### config.mk
export PLATFORM = ihp-sg13g2
export DESIGN_NAME = seq_div_32_bit
export DESIGN_NICKNAME = d
export VERILOG_FILES = /design/src/rtl/seq_div_32_bit.sv
export SDC_FILE = /design/constraint.sdc
export NUM_CORES = 1
export LEC_CHECK = 0
export BUFFER_PORTS_ARGS = -buffer_cell sg13g2_buf_1
export CAP_MARGIN = 20
export CORE_MARGIN = 25
export CORE_UTILIZATION = 61
export CTS_BUF_LIST = sg13g2_buf_2 sg13g2_buf_4 sg13g2_buf_8
export CTS_CLUSTER_DIAMETER = 50
export DETAILED_ROUTE_END_ITERATION = 6
export PLACE_DENSITY_LB_ADDON = 0.3
export SETUP_SLACK_MARGIN = 0.3
export SYNTH_ARGS = -nofsm -noshare
export SYNTH_HDL_FRONTEND = slang
export SYNTH_SLANG_ARGS = --single-unit
export TNS_END_PERCENT = 30
### constraint.sdc
create_clock -name clock -period 3 [get_ports clock]
set_input_delay 0.45 -clock clock [delete_from_list [all_inputs] [get_ports clock]]
set_output_delay 0.45 -clock clock [all_outputs]
set_load 0.01 [all_outputs]
### src/rtl/seq_div_32_bit.sv
// Multicycle signed restoring divider: one quotient bit per clock, fixed latency,
// one-cycle ready strobe. Divide-by-zero bypasses the iteration loop.
module seq_div_32_bit #(
  parameter int unsigned WIDTH = 32
) (
  input  logic             clock,
  input  logic             reset_n,
  input  logic             ctrl_DIV,
  input  logic [WIDTH-1:0] data_operandA,
  input  logic [WIDTH-1:0] data_operandB,
  output logic [WIDTH-1:0] data_result,
  output logic [WIDTH-1:0] data_remainder,
  output logic             data_exception,
  output logic             data_resultRDY,
  output logic             busy
);

  localparam int unsigned XW = WIDTH + 1;
  localparam int unsigned CW = $clog2(WIDTH + 1);
  localparam logic [WIDTH-1:0] MIN_NEG = {1'b1, {(WIDTH-1){1'b0}}};

  typedef enum logic [1:0] {
    IDLE = 2'd0,
    RUN  = 2'd1,
    DONE = 2'd2
  } state_t;

  state_t           state;
  logic [CW-1:0]    cnt;
  logic [XW-1:0]    b_mag;
  logic [WIDTH-1:0] rem;
  logic [WIDTH-1:0] quo;
  logic             sign_q;
  logic             sign_r;
  logic             ov;
  logic             dz_pend;

  logic [WIDTH-1:0] a_abs_c;
  logic [XW-1:0]    b_abs_c;
  logic [XW-1:0]    shifted_c;
  logic [XW-1:0]    diff_c;
  logic [WIDTH-1:0] q_fin_c;
  logic [WIDTH-1:0] r_fin_c;
  logic [WIDTH-1:0] a_back_c;
  logic             accept_c;

  // Operand magnitudes, trial subtraction and sign-corrected final values
  always_comb begin
    a_abs_c   = data_operandA[WIDTH-1] ? WIDTH'(-data_operandA) : data_operandA;
    b_abs_c   = data_operandB[WIDTH-1] ? {1'b0, WIDTH'(-data_operandB)} : {1'b0, data_operandB};
    shifted_c = {rem, quo[WIDTH-1]};
    diff_c    = shifted_c - b_mag;
    q_fin_c   = sign_q ? WIDTH'(-quo) : quo;
    r_fin_c   = sign_r ? WIDTH'(-rem) : rem;
    // quo still holds |A| on the divide-by-zero path, so this recovers A
    a_back_c  = sign_r ? WIDTH'(-quo) : quo;
    accept_c  = ctrl_DIV && ((state == DONE) || (state == IDLE && !dz_pend));
  end

  // Control FSM, iteration datapath and registered outputs
  always_ff @(posedge clock or negedge reset_n) begin
    if (!reset_n) begin
      state          <= IDLE;
      cnt            <= '0;
      b_mag          <= '0;
      rem            <= '0;
      quo            <= '0;
      sign_q         <= 1'b0;
      sign_r         <= 1'b0;
      ov             <= 1'b0;
      dz_pend        <= 1'b0;
      data_result    <= '0;
      data_remainder <= '0;
      data_exception <= 1'b0;
      data_resultRDY <= 1'b0;
      busy           <= 1'b0;
    end else begin
      data_resultRDY <= 1'b0;
      if (accept_c) begin
        b_mag   <= b_abs_c;
        quo     <= a_abs_c;
        rem     <= '0;
        cnt     <= '0;
        sign_q  <= data_operandA[WIDTH-1] ^ data_operandB[WIDTH-1];
        sign_r  <= data_operandA[WIDTH-1];
        ov      <= (data_operandA == MIN_NEG) && (data_operandB == '1);
        if (data_operandB == '0) begin
          // Divide-by-zero waits one cycle in IDLE, then reports without iterating
          dz_pend <= 1'b1;
          state   <= IDLE;
        end else begin
          state   <= RUN;
          busy    <= 1'b1;
        end
      end else begin
        case (state)
          IDLE: begin
            if (dz_pend) begin
              dz_pend        <= 1'b0;
              state          <= DONE;
              data_result    <= '0;
              data_remainder <= a_back_c;
              data_exception <= 1'b1;
              data_resultRDY <= 1'b1;
            end
          end
          RUN: begin
            if (cnt == CW'(WIDTH)) begin
              state          <= DONE;
              busy           <= 1'b0;
              data_result    <= q_fin_c;
              data_remainder <= r_fin_c;
              data_exception <= ov;
              data_resultRDY <= 1'b1;
            end else begin
              // Restoring step: keep the difference only when it is non-negative
              if (!diff_c[WIDTH]) begin
                rem <= diff_c[WIDTH-1:0];
              end else begin
                rem <= shifted_c[WIDTH-1:0];
              end
              quo <= {quo[WIDTH-2:0], ~diff_c[WIDTH]};
              cnt <= cnt + CW'(1);
            end
          end
          DONE: begin
            state <= IDLE;
          end
          default: begin
            state <= IDLE;
          end
        endcase
      end
    end
  end

endmodule

# Yosys cells after proc, flatten, opt, wreduce, memory -nomap -nowiden
# Cells that the tools add are included.
# classes
add_sub_neg,6
mux,40
shift,0
mul,0
n_lt_le_gt_ge,0
n_reduce_logical,16
div_mod_pow,0
n_eq_ne,12
n_bitwise,3
# ops
operator,n
32-bit two-way mux,16
32-bit negator,4
32-bit one-hot mux with 2 select lines,2
"32-bit equality test, second input constant",2
33-bit subtractor,1
32-bit logical NOT,1
6-bit two-way mux,3
1-bit two-way mux,13
"2-bit inequality test, second input constant",4
2-bit nonzero test,4
"6-bit by 1-bit adder with 6-bit output, second input constant",1
"6-bit equality test, second input constant",1
2-bit two-way mux,3
"3-bit inequality test, second input constant",2
2-bit AND reduction,3
1-bit one-hot mux with 2 select lines,2
2-bit one-hot mux with 2 select lines,1
4-bit AND reduction,1
1-bit logical AND,3
3-bit AND reduction,1
"2-bit by 1-bit equality test with 1-bit output, second input constant",1
"2-bit equality test, second input constant",1
2-bit logical NOT,1
"2-bit by 1-bit inequality test with 1-bit output, second input constant",1
4 further kinds,5
# totals
memories,0
latchBits,0
mem_bits_ro,0
reg_bits,176
output_inout_bits,67
mem_bits_rw,0
inputBits,67

# Depth between registers and ports, before layout
# Gate-level depths: netlist of the first run.
# logic_depth
word_depth,6
depth_mapped,17

# Worst setup path after synthesis of the first run
# OpenSTA, ideal clock, no wires.
# synth_timing
kind,input-to-reg
startpoint,input port data_operandB[0]
endpoint,register busy
setup_ns,0.123
t_arrival_ns,2.458
stages,15
n_path_buf,2
slack_ns,0.419
cell_sequence,buf_2 -> or4_1 -> buf_1 -> nor4_2 -> nand4_1 -> nor4_2 -> and4_1 -> nand4_1 -> or3_1 -> or3_1 -> or2_1 -> or3_1 -> nor3_2 -> nand2b_1 -> a21oi_1
# synth_between
elab_chain_cells,3
# synth_lines
element,line_no,text
from (decl),10,"input logic [WIDTH-1:0] data_operandB,"
32-bit logical NOT,87,if (data_operandB == '0) begin
2-bit inequality test (no line),-,
3-bit AND reduction (no line),-,
to (signal assigned),76,busy <= 1'b0;
to (signal assigned),93,busy <= 1'b1;
to (signal assigned),110,busy <= 1'b0;
to (decl),15,output logic busy
# No other way between the ends.
# A chain may end at the register's enable or synchronous reset.

# Worst setup path in the final report of the first run
# layout_timing
startpoint,input port data_operandB[1]
endpoint,register busy
# Same word-level chain as after synthesis.

==> impl_metrics.env, run 1 <==
export IMPL_multiInputGateArea_um2=12000
export IMPL_slew_headroom_pct=85.6
export IMPL_syn_nets=1654
export IMPL_numCtsBuffers=49
export IMPL_via_per_inst=6.61
export IMPL_fmax_mhz=384
export IMPL_start_util_pct=62.8
export IMPL_drive_gt1_share_pct=3.64
export IMPL_nNetsFinal=1842
export IMPL_wl_per_cell_um=27.8
export IMPL_core_um2=35100
export IMPL_antenna_cells=0
export IMPL_pin_count=134
export IMPL_cp_start_kind="input port"
export IMPL_hpwl_um=40000
export IMPL_fin_hold_ws_ns=0.277
export IMPL_drv_fanout=1
export IMPL_vias=11821
export IMPL_portBuffers=133
export IMPL_yosysWarnings=1
export IMPL_grt_overflow_total=0
export IMPL_cp_required_ns=3.19
export IMPL_wl_um=49700
export IMPL_critPathMaxFanout=5
export IMPL_grt_pass1_vias=11327
export IMPL_synth_cell_types=31
export IMPL_dieWidth_um=240
export IMPL_setup_viol=0
export IMPL_ctsRootBufferMaster="buf_8"
export IMPL_status="finished, violations left"
export IMPL_yosysSeqAreaShare_pct=38.9
export IMPL_failed_checks="fanout limit"
export IMPL_critPathArrivalTime_ns=2.79
export IMPL_syn_inst=1587
export IMPL_finalClockSkew_ns=0.00981
export IMPL_layout_common_cells="buf_1, o21ai_1, nand2_1"
export IMPL_netlist_area_um2=22000
export IMPL_power_leakage_uw=0.810
export IMPL_power_density_nw_per_um2=538
export IMPL_cts_sinks=175
export IMPL_synth_top_area_share_pct=38.9
export IMPL_layout_commonest_cell="buf_1"
export IMPL_hold_violations=0
export IMPL_vdd_drop_max_mv=10.9
export IMPL_clk_pin_slew_ns=0.03
export IMPL_slew_violations=0
export IMPL_hold_buffers=0
export IMPL_worst_slew_pin_transition_ns=0.360
export IMPL_cts_tree="done"
export IMPL_die_h_um=240
export IMPL_cp_end_kind="flop"
export IMPL_routabilityCongestion=0.553
export IMPL_drt_iter0_markers=907
export IMPL_drc_errors=0
export IMPL_die_area_um2=57600
export IMPL_grtUsageTotal_pct=11.3
export IMPL_htreeDepth=5
export IMPL_areaGrowthSynthToFinish_pct=10.2
export IMPL_syn_area_per_cell_um2=13.9
export IMPL_cap_violations=0
export IMPL_hold_depth=2
export IMPL_grt_max_degree=17
export IMPL_post_route_period_util_pct=86.8
export IMPL_utilization_pct=69.1
export IMPL_rr_worst_depth=13
export IMPL_synth_top_area_cell="dfrbpq_1"
export IMPL_fin_crit_ns=2.60
export IMPL_antenna_found_initial=0
export IMPL_ant_nets=0
export IMPL_clk_latency_ns=0.31
export IMPL_first_pass_iters=5
export IMPL_setup_worst_path_class="input port to flop"
export IMPL_area_sequential_um2=8570
export IMPL_clockBufferDepth=3
export IMPL_rsz0062_at_grt="true"
export IMPL_ys_top_cells_by_area="dfrbpq_1, o21ai_1, xnor2_1"
export IMPL_fill_cells=1733
export IMPL_place_inst=1720
export IMPL_fin_cells=1788
export IMPL_taps=0
export IMPL_hold_class="flop to flop"
export IMPL_fin_setup_tns_ns=0
export IMPL_rows=49
export IMPL_ys_ff_latch=175
export IMPL_grt_pass1_wl_um=76900
[cell usage after synthesis (all sizes together)]
cell,number
xnor2,119
or2,17
xor2,89
buf,161
nor4,39
mux2,6
o21ai,228
nor3,28
nand2,214
nand3b,6
nor2b,35
and4,2
nand3,56
and3,5
a22oi,37
dfrbpq,175
or3,16
nand4,25
nand2b,41
nor2,103
and2,19
a21o,13
or4,9
a21oi,78
a221oi,10
inv,56
[cell families (layout without fill, tap and decap cells)]
logic type	Yosys count	after routing	synth area share, %
flops	175	175	38.9
compound gates	366	366	15.8
simple gates	615	615	24.3
buf+inv	217	418	6.78
xor+xnor	208	208	13.7
mux	6	6	0.494
[critical path, cell delays in order]
cell and delay (ns):
buf_1 0.10, or4_1 0.28, nor4_2 0.15, nand4_1 0.24, nor4_2 0.18, and4_1 0.24, nand4_1 0.19, or3_1 0.20
or3_1 0.15, or2_1 0.13, or3_1 0.18, nor3_2 0.11, nand2b_1 0.12, a21oi_1 0.07
[final timing paths]
| kind | end | start | slack, ns |
|---|---|---|---|
| worst max-delay path | busy$_DFFE_PN0P_ | data_operandB[1] | 0.40 |
| worst min-delay path | data_remainder[20]$_DFFE_PN0P_ | data_remainder[20]$_DFFE_PN0P_ | 0.28 |
| worst max register to register | data_remainder[31]$_DFFE_PN0P_ | quo[1]$_DFFE_PN0P_ | 0.43 |
| worst min register to register | data_remainder[20]$_DFFE_PN0P_ | data_remainder[20]$_DFFE_PN0P_ | 0.28 |
| max in group asynchronous | data_result[6]$_DFFE_PN0P_ | reset_n | 1.66 |
| min in group asynchronous | quo[21]$_DFFE_PN0P_ | reset_n | 0.51 |
[per-layer routing]
metal,track usage [%],vias to the layer above,wire length [um]
Metal3,18.0,486,22700
Metal5,0,-,37
Metal2,27.6,5477,23900
Metal1,-,5848,-
Metal4,0.525,10,3080
[power by group]
group | internal [uW] | switching, uW | total (uW)
Clock | 1210 | 718 | 1930
Sequential | 4650 | 843 | 5490
Combinational | 2420 | 3220 | 5640
[flip-flops by register name (all words and copies together) (netlist names)]
register,flops
dz_pend,1
cnt,6
state,2
busy,1
data_exception,1
quo,32
ov,1
sign_r,1
rem,32
sign_q,1
data_result,32
data_remainder,32
data_resultRDY,1
b_mag,32
[stage by stage]
stage,setup slack (ns),cell area (um2),total power (uW)
3_3_place_gp,0.283,23000,10800
5_1_grt,0.245,24300,13900
6_report,0.396,24300,13100
3_5_place_dp,0.161,23000,11000
4_1_cts,0.377,24200,12900
2_1_floorplan,0.419,22000,9490
[cell type report]
class                           instances  area share [%]
Clock inverter                         15           0.336
Clock buffer                           49            4.76
Timing Repair Buffer                  298            8.94
Sequential cell                       175            35.3
Multi-Input combinational cell       1195            49.4
Inverter                               56            1.26
[what timing repair did]
| action | 4_1_cts | 5_1_grt |
|---|---|---|
| gates resized for setup | 0 | 4 |
| setup endpoints to repair | 0 | 22 |
| setup buffers | 0 | 4 |
No activity file was read; power rests on OpenSTA's default activity.
==> run 2, diff against run 1 <==
--- a/config.mk
+++ b/config.mk
@@ -12,6 +12,7 @@
 export CTS_BUF_LIST = sg13g2_buf_2 sg13g2_buf_4 sg13g2_buf_8
 export CTS_CLUSTER_DIAMETER = 50
 export DETAILED_ROUTE_END_ITERATION = 6
+export MAX_ROUTING_LAYER = Metal4
 export PLACE_DENSITY_LB_ADDON = 0.3
 export SETUP_SLACK_MARGIN = 0.3
 export SYNTH_ARGS = -nofsm -noshare
==> run 2 against run 1 <==
The run still ends with fanout limit unresolved; highest routed layer is now Metal4; sequential power about the same; critical endpoint unchanged; combinational power about the same; critical path type unchanged; power about the same.
==> impl_metrics.env, run 2 (synthesis gave the netlist of run 1 again) <==
export IMPL_cts_tree="done"
export IMPL_htreeDepth=5
export IMPL_drive_gt1_share_pct=3.64
export IMPL_place_inst=1720
export IMPL_die_h_um=240
export IMPL_finalClockSkew_ns=0.00871
export IMPL_fin_setup_tns_ns=0
export IMPL_status="finished, violations left"
export IMPL_setup_worst_path_class="input port to flop"
export IMPL_slew_headroom_pct=85.9
export IMPL_grt_overflow_total=0
export IMPL_areaGrowthSynthToFinish_pct=10.1
export IMPL_vdd_drop_max_mv=10.9
export IMPL_grt_pass1_vias=11413
export IMPL_clk_latency_ns=0.31
export IMPL_numCtsBuffers=49
export IMPL_cp_start_kind="input port"
export IMPL_slew_violations=0
export IMPL_hold_class="flop to flop"
export IMPL_cap_violations=0
export IMPL_startpoint="data_operandB[1]"
export IMPL_fin_cells=1787
export IMPL_rsz0062_at_grt="true"
export IMPL_fill_cells=1732
export IMPL_pre_cts_ws_ns=0.161
export IMPL_fin_crit_ns=2.62
export IMPL_portBuffers=133
export IMPL_start_util_pct=62.8
export IMPL_cp_required_ns=3.18
export IMPL_post_route_period_util_pct=87.3
export IMPL_grt_max_degree=17
export IMPL_nNetsFinal=1841
export IMPL_ant_nets=0
export IMPL_hpwl_um=40000
export IMPL_drt_iter0_markers=887
export IMPL_setup_viol=0
export IMPL_wl_per_cell_um=27.8
export IMPL_grtUsageTotal_pct=15.6
export IMPL_die_area_um2=57600
export IMPL_cts_sinks=175
export IMPL_fmax_mhz=382
export IMPL_wl_um=49700
export IMPL_critPathMaxFanout=5
export IMPL_power_leakage_uw=0.811
export IMPL_clk_pin_slew_ns=0.03
export IMPL_first_pass_iters=5
export IMPL_power_density_nw_per_um2=538
export IMPL_worst_slew_pin_transition_ns=0.354
export IMPL_hp_start="data_remainder[20]$_DFFE_PN0P_"
export IMPL_rows=49
export IMPL_utilization_pct=69.1
export IMPL_drv_fanout=1
export IMPL_clockBufferDepth=3
export IMPL_antenna_cells=0
export IMPL_vias=11765
export IMPL_critPathArrivalTime_ns=2.80
export IMPL_cp_end_kind="flop"
export IMPL_layout_commonest_cell="buf_1"
export IMPL_fin_ws_ns=0.382
export IMPL_pin_count=134
export IMPL_core_um2=35100
export IMPL_grt_pass1_wl_um=76900
export IMPL_failed_checks="fanout limit"
export IMPL_routabilityCongestion=0.689
export IMPL_worstReg2RegStart="quo[1]$_DFFE_PN0P_"
export IMPL_drc_errors=0
export IMPL_dieWidth_um=240
export IMPL_taps=0
export IMPL_via_per_inst=6.58
export IMPL_hold_violations=0
export IMPL_ctsRootBufferMaster="buf_8"
export IMPL_antenna_found_initial=0
export IMPL_layout_common_cells="buf_1, o21ai_1, nand2_1"
[run 2: cell type report]
class | count | area [um2] | area share, %
repair buffers | 297 | 2160 | 8.91
multi-input cells | 1195 | 12000 | 49.4
clock buffers | 49 | 1160 | 4.76
inverters | 56 | 305 | 1.26
clock inverters | 15 | 81.6 | 0.336
flip-flops and latches | 175 | 8570 | 35.3
[run 2: timing repair]
action / CTS / global route
resized for setup: 0 / 4
setup buffers: 0 / 3
hold buffers: 0 / 0
hold endpoints to repair: 0 / 0
setup endpoints to repair: 0 / 23
[run 2: worst paths after layout]
path | cells past startpoint | slack (ns) | endpoint
setup reg to reg | 13 | 0.41 | data_remainder[31]$_DFFE_PN0P_
hold / removal | 2 | 0.28 | data_remainder[20]$_DFFE_PN0P_
max in group asynchronous | 4 | 1.66 | data_result[6]$_DFFE_PN0P_
min in group asynchronous | 1 | 0.50 | quo[21]$_DFFE_PN0P_
setup / recovery | 14 | 0.38 | busy$_DFFE_PN0P_
hold reg to reg | 2 | 0.28 | data_remainder[20]$_DFFE_PN0P_
[run 2: through the flow]
stage / hold WS (ns) / total power [uW] / area [um2]
6_report: 0.276 / 13100 / 24300
5_1_grt: 0.290 / 13900 / 24300
4_1_cts: 0.282 / 12900 / 24200
3_5_place_dp: 0.275 / 11000 / 23000
3_3_place_gp: 0.271 / 10800 / 23000
2_1_floorplan: 0.262 / 9490 / 22000
[run 2: per-layer routing]
layer   track usage [%]  share of wire (%)  wire length (um)  vias to the layer above
Metal3             18.0                 46             22700                      441
Metal2             27.4                 49             24200                     5472
Metal1                -                  -                 -                     5852
Metal4            0.600                5.6              2780                        0
Metal5                -                  0                 0                        -
[run 2: power by group]
group | internal, uW | switching [uW]
registers | 4650 | 848
logic | 2420 | 3210
clock network | 1210 | 721
total | 8270 | 4780
[run 2: worst max-delay path: stages]
cell and delay (ns):
buf_1 0.10, or4_1 0.28, nor4_2 0.16, nand4_1 0.24, nor4_2 0.18, and4_1 0.24
nand4_1 0.20, or3_1 0.20, or3_1 0.15, or2_1 0.13, or3_1 0.18, nor3_2 0.11
nand2b_1 0.12, a21oi_1 0.07
==> run 3, diff against run 2 <==
--- a/config.mk
+++ b/config.mk
@@ -7,8 +7,10 @@
 export LEC_CHECK = 0
 export BUFFER_PORTS_ARGS = -buffer_cell sg13g2_buf_1
 export CAP_MARGIN = 20
-export CORE_MARGIN = 25
-export CORE_UTILIZATION = 61
+export CELL_PAD_IN_SITES_DETAIL_PLACEMENT = 0
+export CELL_PAD_IN_SITES_GLOBAL_PLACEMENT = 1
+export CORE_MARGIN = 30
+export CORE_UTILIZATION = 48
 export CTS_BUF_LIST = sg13g2_buf_2 sg13g2_buf_4 sg13g2_buf_8
 export CTS_CLUSTER_DIAMETER = 50
 export DETAILED_ROUTE_END_ITERATION = 6
==> run 3 against run 2 <==
The run still ends with fanout limit unresolved; global-route usage fell by 4.0 points; die area grew 31%; cell count rose by 0.56%; clock skew is 0.0017 ns lower; register-to-register slack gained 0.08 ns; sequential share of layout area down 0.13 points; critical path depth did not move; design area up 0.37%; hold slack improved by 0.00080 ns; via count shrank 4.1%; sequential power fell by 2%; critical path type unchanged; largest cell class unchanged; highest routed layer unchanged.
==> impl_metrics.env, run 3 (synthesis gave the netlist of run 1 again) <==
export IMPL_status="finished, violations left"
export IMPL_failed_checks="fanout limit"
export IMPL_cp_required_ns=3.18
export IMPL_p_clk_share_pct=15.0
export IMPL_die_h_um=274
export IMPL_vias=11278
export IMPL_intPower_uw=8290
export IMPL_ctsRootBufferMaster="buf_8"
export IMPL_htreeDepth=5
export IMPL_ant_nets=0
export IMPL_hp_start="data_result[10]$_DFFE_PN0P_"
export IMPL_cts_sinks=175
export IMPL_drt_iter0_markers=567
export IMPL_drc_errors=0
export IMPL_antenna_cells=0
export IMPL_swShare_pct=36.0
export IMPL_taps=0
export IMPL_setup_worst_path_class="input port to flop"
export IMPL_seqPwrFrac_pct=41.6
export IMPL_fin_setup_tns_ns=0
export IMPL_setup_viol=0
export IMPL_clk_latency_ns=0.31
export IMPL_clk_pin_slew_ns=0.03
export IMPL_worst_slew_pin_transition_ns=0.440
export IMPL_clockBufferDepth=3
export IMPL_hold_buffers=0
export IMPL_portBuffers=133
export IMPL_cts_tree="done"
export IMPL_grtUsageTotal_pct=11.5
export IMPL_vdd_drop_max_mv=16.9
export IMPL_fmax_mhz=386
export IMPL_drv_fanout=1
export IMPL_cap_violations=0
export IMPL_hold_depth=2
export IMPL_core_um2=45200
export IMPL_dieWidth_um=274
export IMPL_cp_end_kind="flop"
export IMPL_fin_crit_ns=2.59
export IMPL_slew_headroom_pct=82.5
export IMPL_rrSetupSlack_ns=0.49
export IMPL_nNetsFinal=1851
export IMPL_die_area_um2=75200
export IMPL_grt_pass1_vias=11371
export IMPL_post_route_period_util_pct=86.3
export IMPL_worstReg2RegStart="rem[24]$_DFFE_PN0P_"
export IMPL_grt_max_degree=17
export IMPL_numCtsBuffers=49
export IMPL_r2r_end="rem[11]$_DFFE_PN0P_"
export IMPL_place_area_um2=23000
export IMPL_areaGrowthSynthToFinish_pct=10.5
export IMPL_finalClockSkew_ns=0.00704
export IMPL_cp_start_kind="input port"
export IMPL_power_density_nw_per_um2=532
export IMPL_hold_violations=0
export IMPL_pin_count=134
export IMPL_via_per_inst=6.28
export IMPL_pwr_share_comb_pct=43.4
export IMPL_final_area_um2=24400
export IMPL_first_pass_iters=4
export IMPL_wl_per_cell_um=27.1
export IMPL_hold_class="flop to flop"
export IMPL_rsz0062_at_grt="true"
export IMPL_critPathMaxFanout=5
export IMPL_grt_pass1_wl_um=75200
export IMPL_grt_overflow_total=0
export IMPL_antenna_found_initial=0
export IMPL_layout_common_cells="buf_1, o21ai_1, nand2_1"
export IMPL_routabilityCongestion=0.634
export IMPL_start_util_pct=48.7
export IMPL_rows=56
export IMPL_fill_cells=2650
export IMPL_drive_gt1_share_pct=3.95
export IMPL_hold_end="data_result[10]$_DFFE_PN0P_"
export IMPL_rr_worst_depth=16
export IMPL_layout_commonest_cell="buf_1"
export IMPL_wl_um=48800
export IMPL_hpwl_um=39300
export IMPL_switching_power_uw=4660
export IMPL_fin_hold_ws_ns=0.277
export IMPL_critPathArrivalTime_ns=2.77
export IMPL_power_leakage_uw=1.41
export IMPL_slew_violations=0
==> run 3: cell types whose count changed in the layout (fill, tap and decap cells not counted), sizes merged <==
cell,previous run,this run
buf,346,356
==> run 3: repair_timing <==
action,in CTS,in global routing
resized for setup,0,5
setup endpoints to repair,0,33
setup buffers,0,10
==> run 3: final cells by class <==
| cell class | count | area, um2 | share of cell area, % |
|---|---|---|---|
| multi-input cells | 1195 | 12000 | 49.2 |
| flip-flops and latches | 175 | 8570 | 35.2 |
| repair buffers | 307 | 2260 | 9.29 |
| clock buffers | 49 | 1160 | 4.74 |
| inverters | 56 | 305 | 1.25 |
| clock inverters | 15 | 81.6 | 0.335 |
==> run 3: layer usage <==
metal   vias up  part of all wire, %  wire length, um  global-route usage (%)
Metal1     5865                    -                -                       -
Metal2     5219                   54            26300                    20.9
Metal3      194                   43            20900                    13.0
Metal4        0                  3.2             1560                   0.350
Metal5        -                    0                0                       -
==> run 3: through the flow <==
stage               utilization [%]  std cells  setup slack, ns  power (uW)
detailed placement             50.9       1723           0.0496       11000
floorplan                         -       1587            0.419        9490
finish                         53.9       1797            0.412       13000
global route                   53.9       1797            0.258       13900
global placement               50.9       1723            0.113       10900
CTS                            53.7       1787            0.368       13000
==> run 3: critical path, cell delays in order <==
cell and delay (ns):
buf_1 0.09, nor4_2 0.20, nand4_1 0.24, nor4_2 0.15
nand3b_1 0.17, or4_1 0.25, or3_1 0.18, nor3_2 0.13
nand2b_2 0.09, or3_1 0.21, or4_1 0.21, or4_1 0.20
nand3b_1 0.12, o21ai_1 0.06
==> run 3: how the worst max path moves through the flow <==
stage                                     endpoint  slack [ns]                from
floorplan                         busy$_DFFE_PN0P_        0.42    data_operandB[0]
global placement                  busy$_DFFE_PN0P_        0.11    data_operandB[1]
detailed placement                busy$_DFFE_PN0P_        0.05    data_operandB[1]
CTS                               busy$_DFFE_PN0P_        0.37    data_operandB[1]
global route        data_remainder[31]$_DFFE_PN0P_        0.26  quo[2]$_DFFE_PN0P_
finish                              ov$_DFFE_PN0P_        0.41    data_operandA[0]
==> run 3: power by group through the flow <==
| stage | Sequential [uW] | Combinational [uW] | Clock [uW] |
|---|---|---|---|
| 2_1_floorplan | 4950 | 4540 | 0 |
| 5_1_grt | 5500 | 6320 | 2070 |
| 3_5_place_dp | 5410 | 5560 | 0 |
| 6_report | 5390 | 5620 | 1940 |
| 3_3_place_gp | 5400 | 5500 | 0 |
| 4_1_cts | 5390 | 5610 | 1960 |
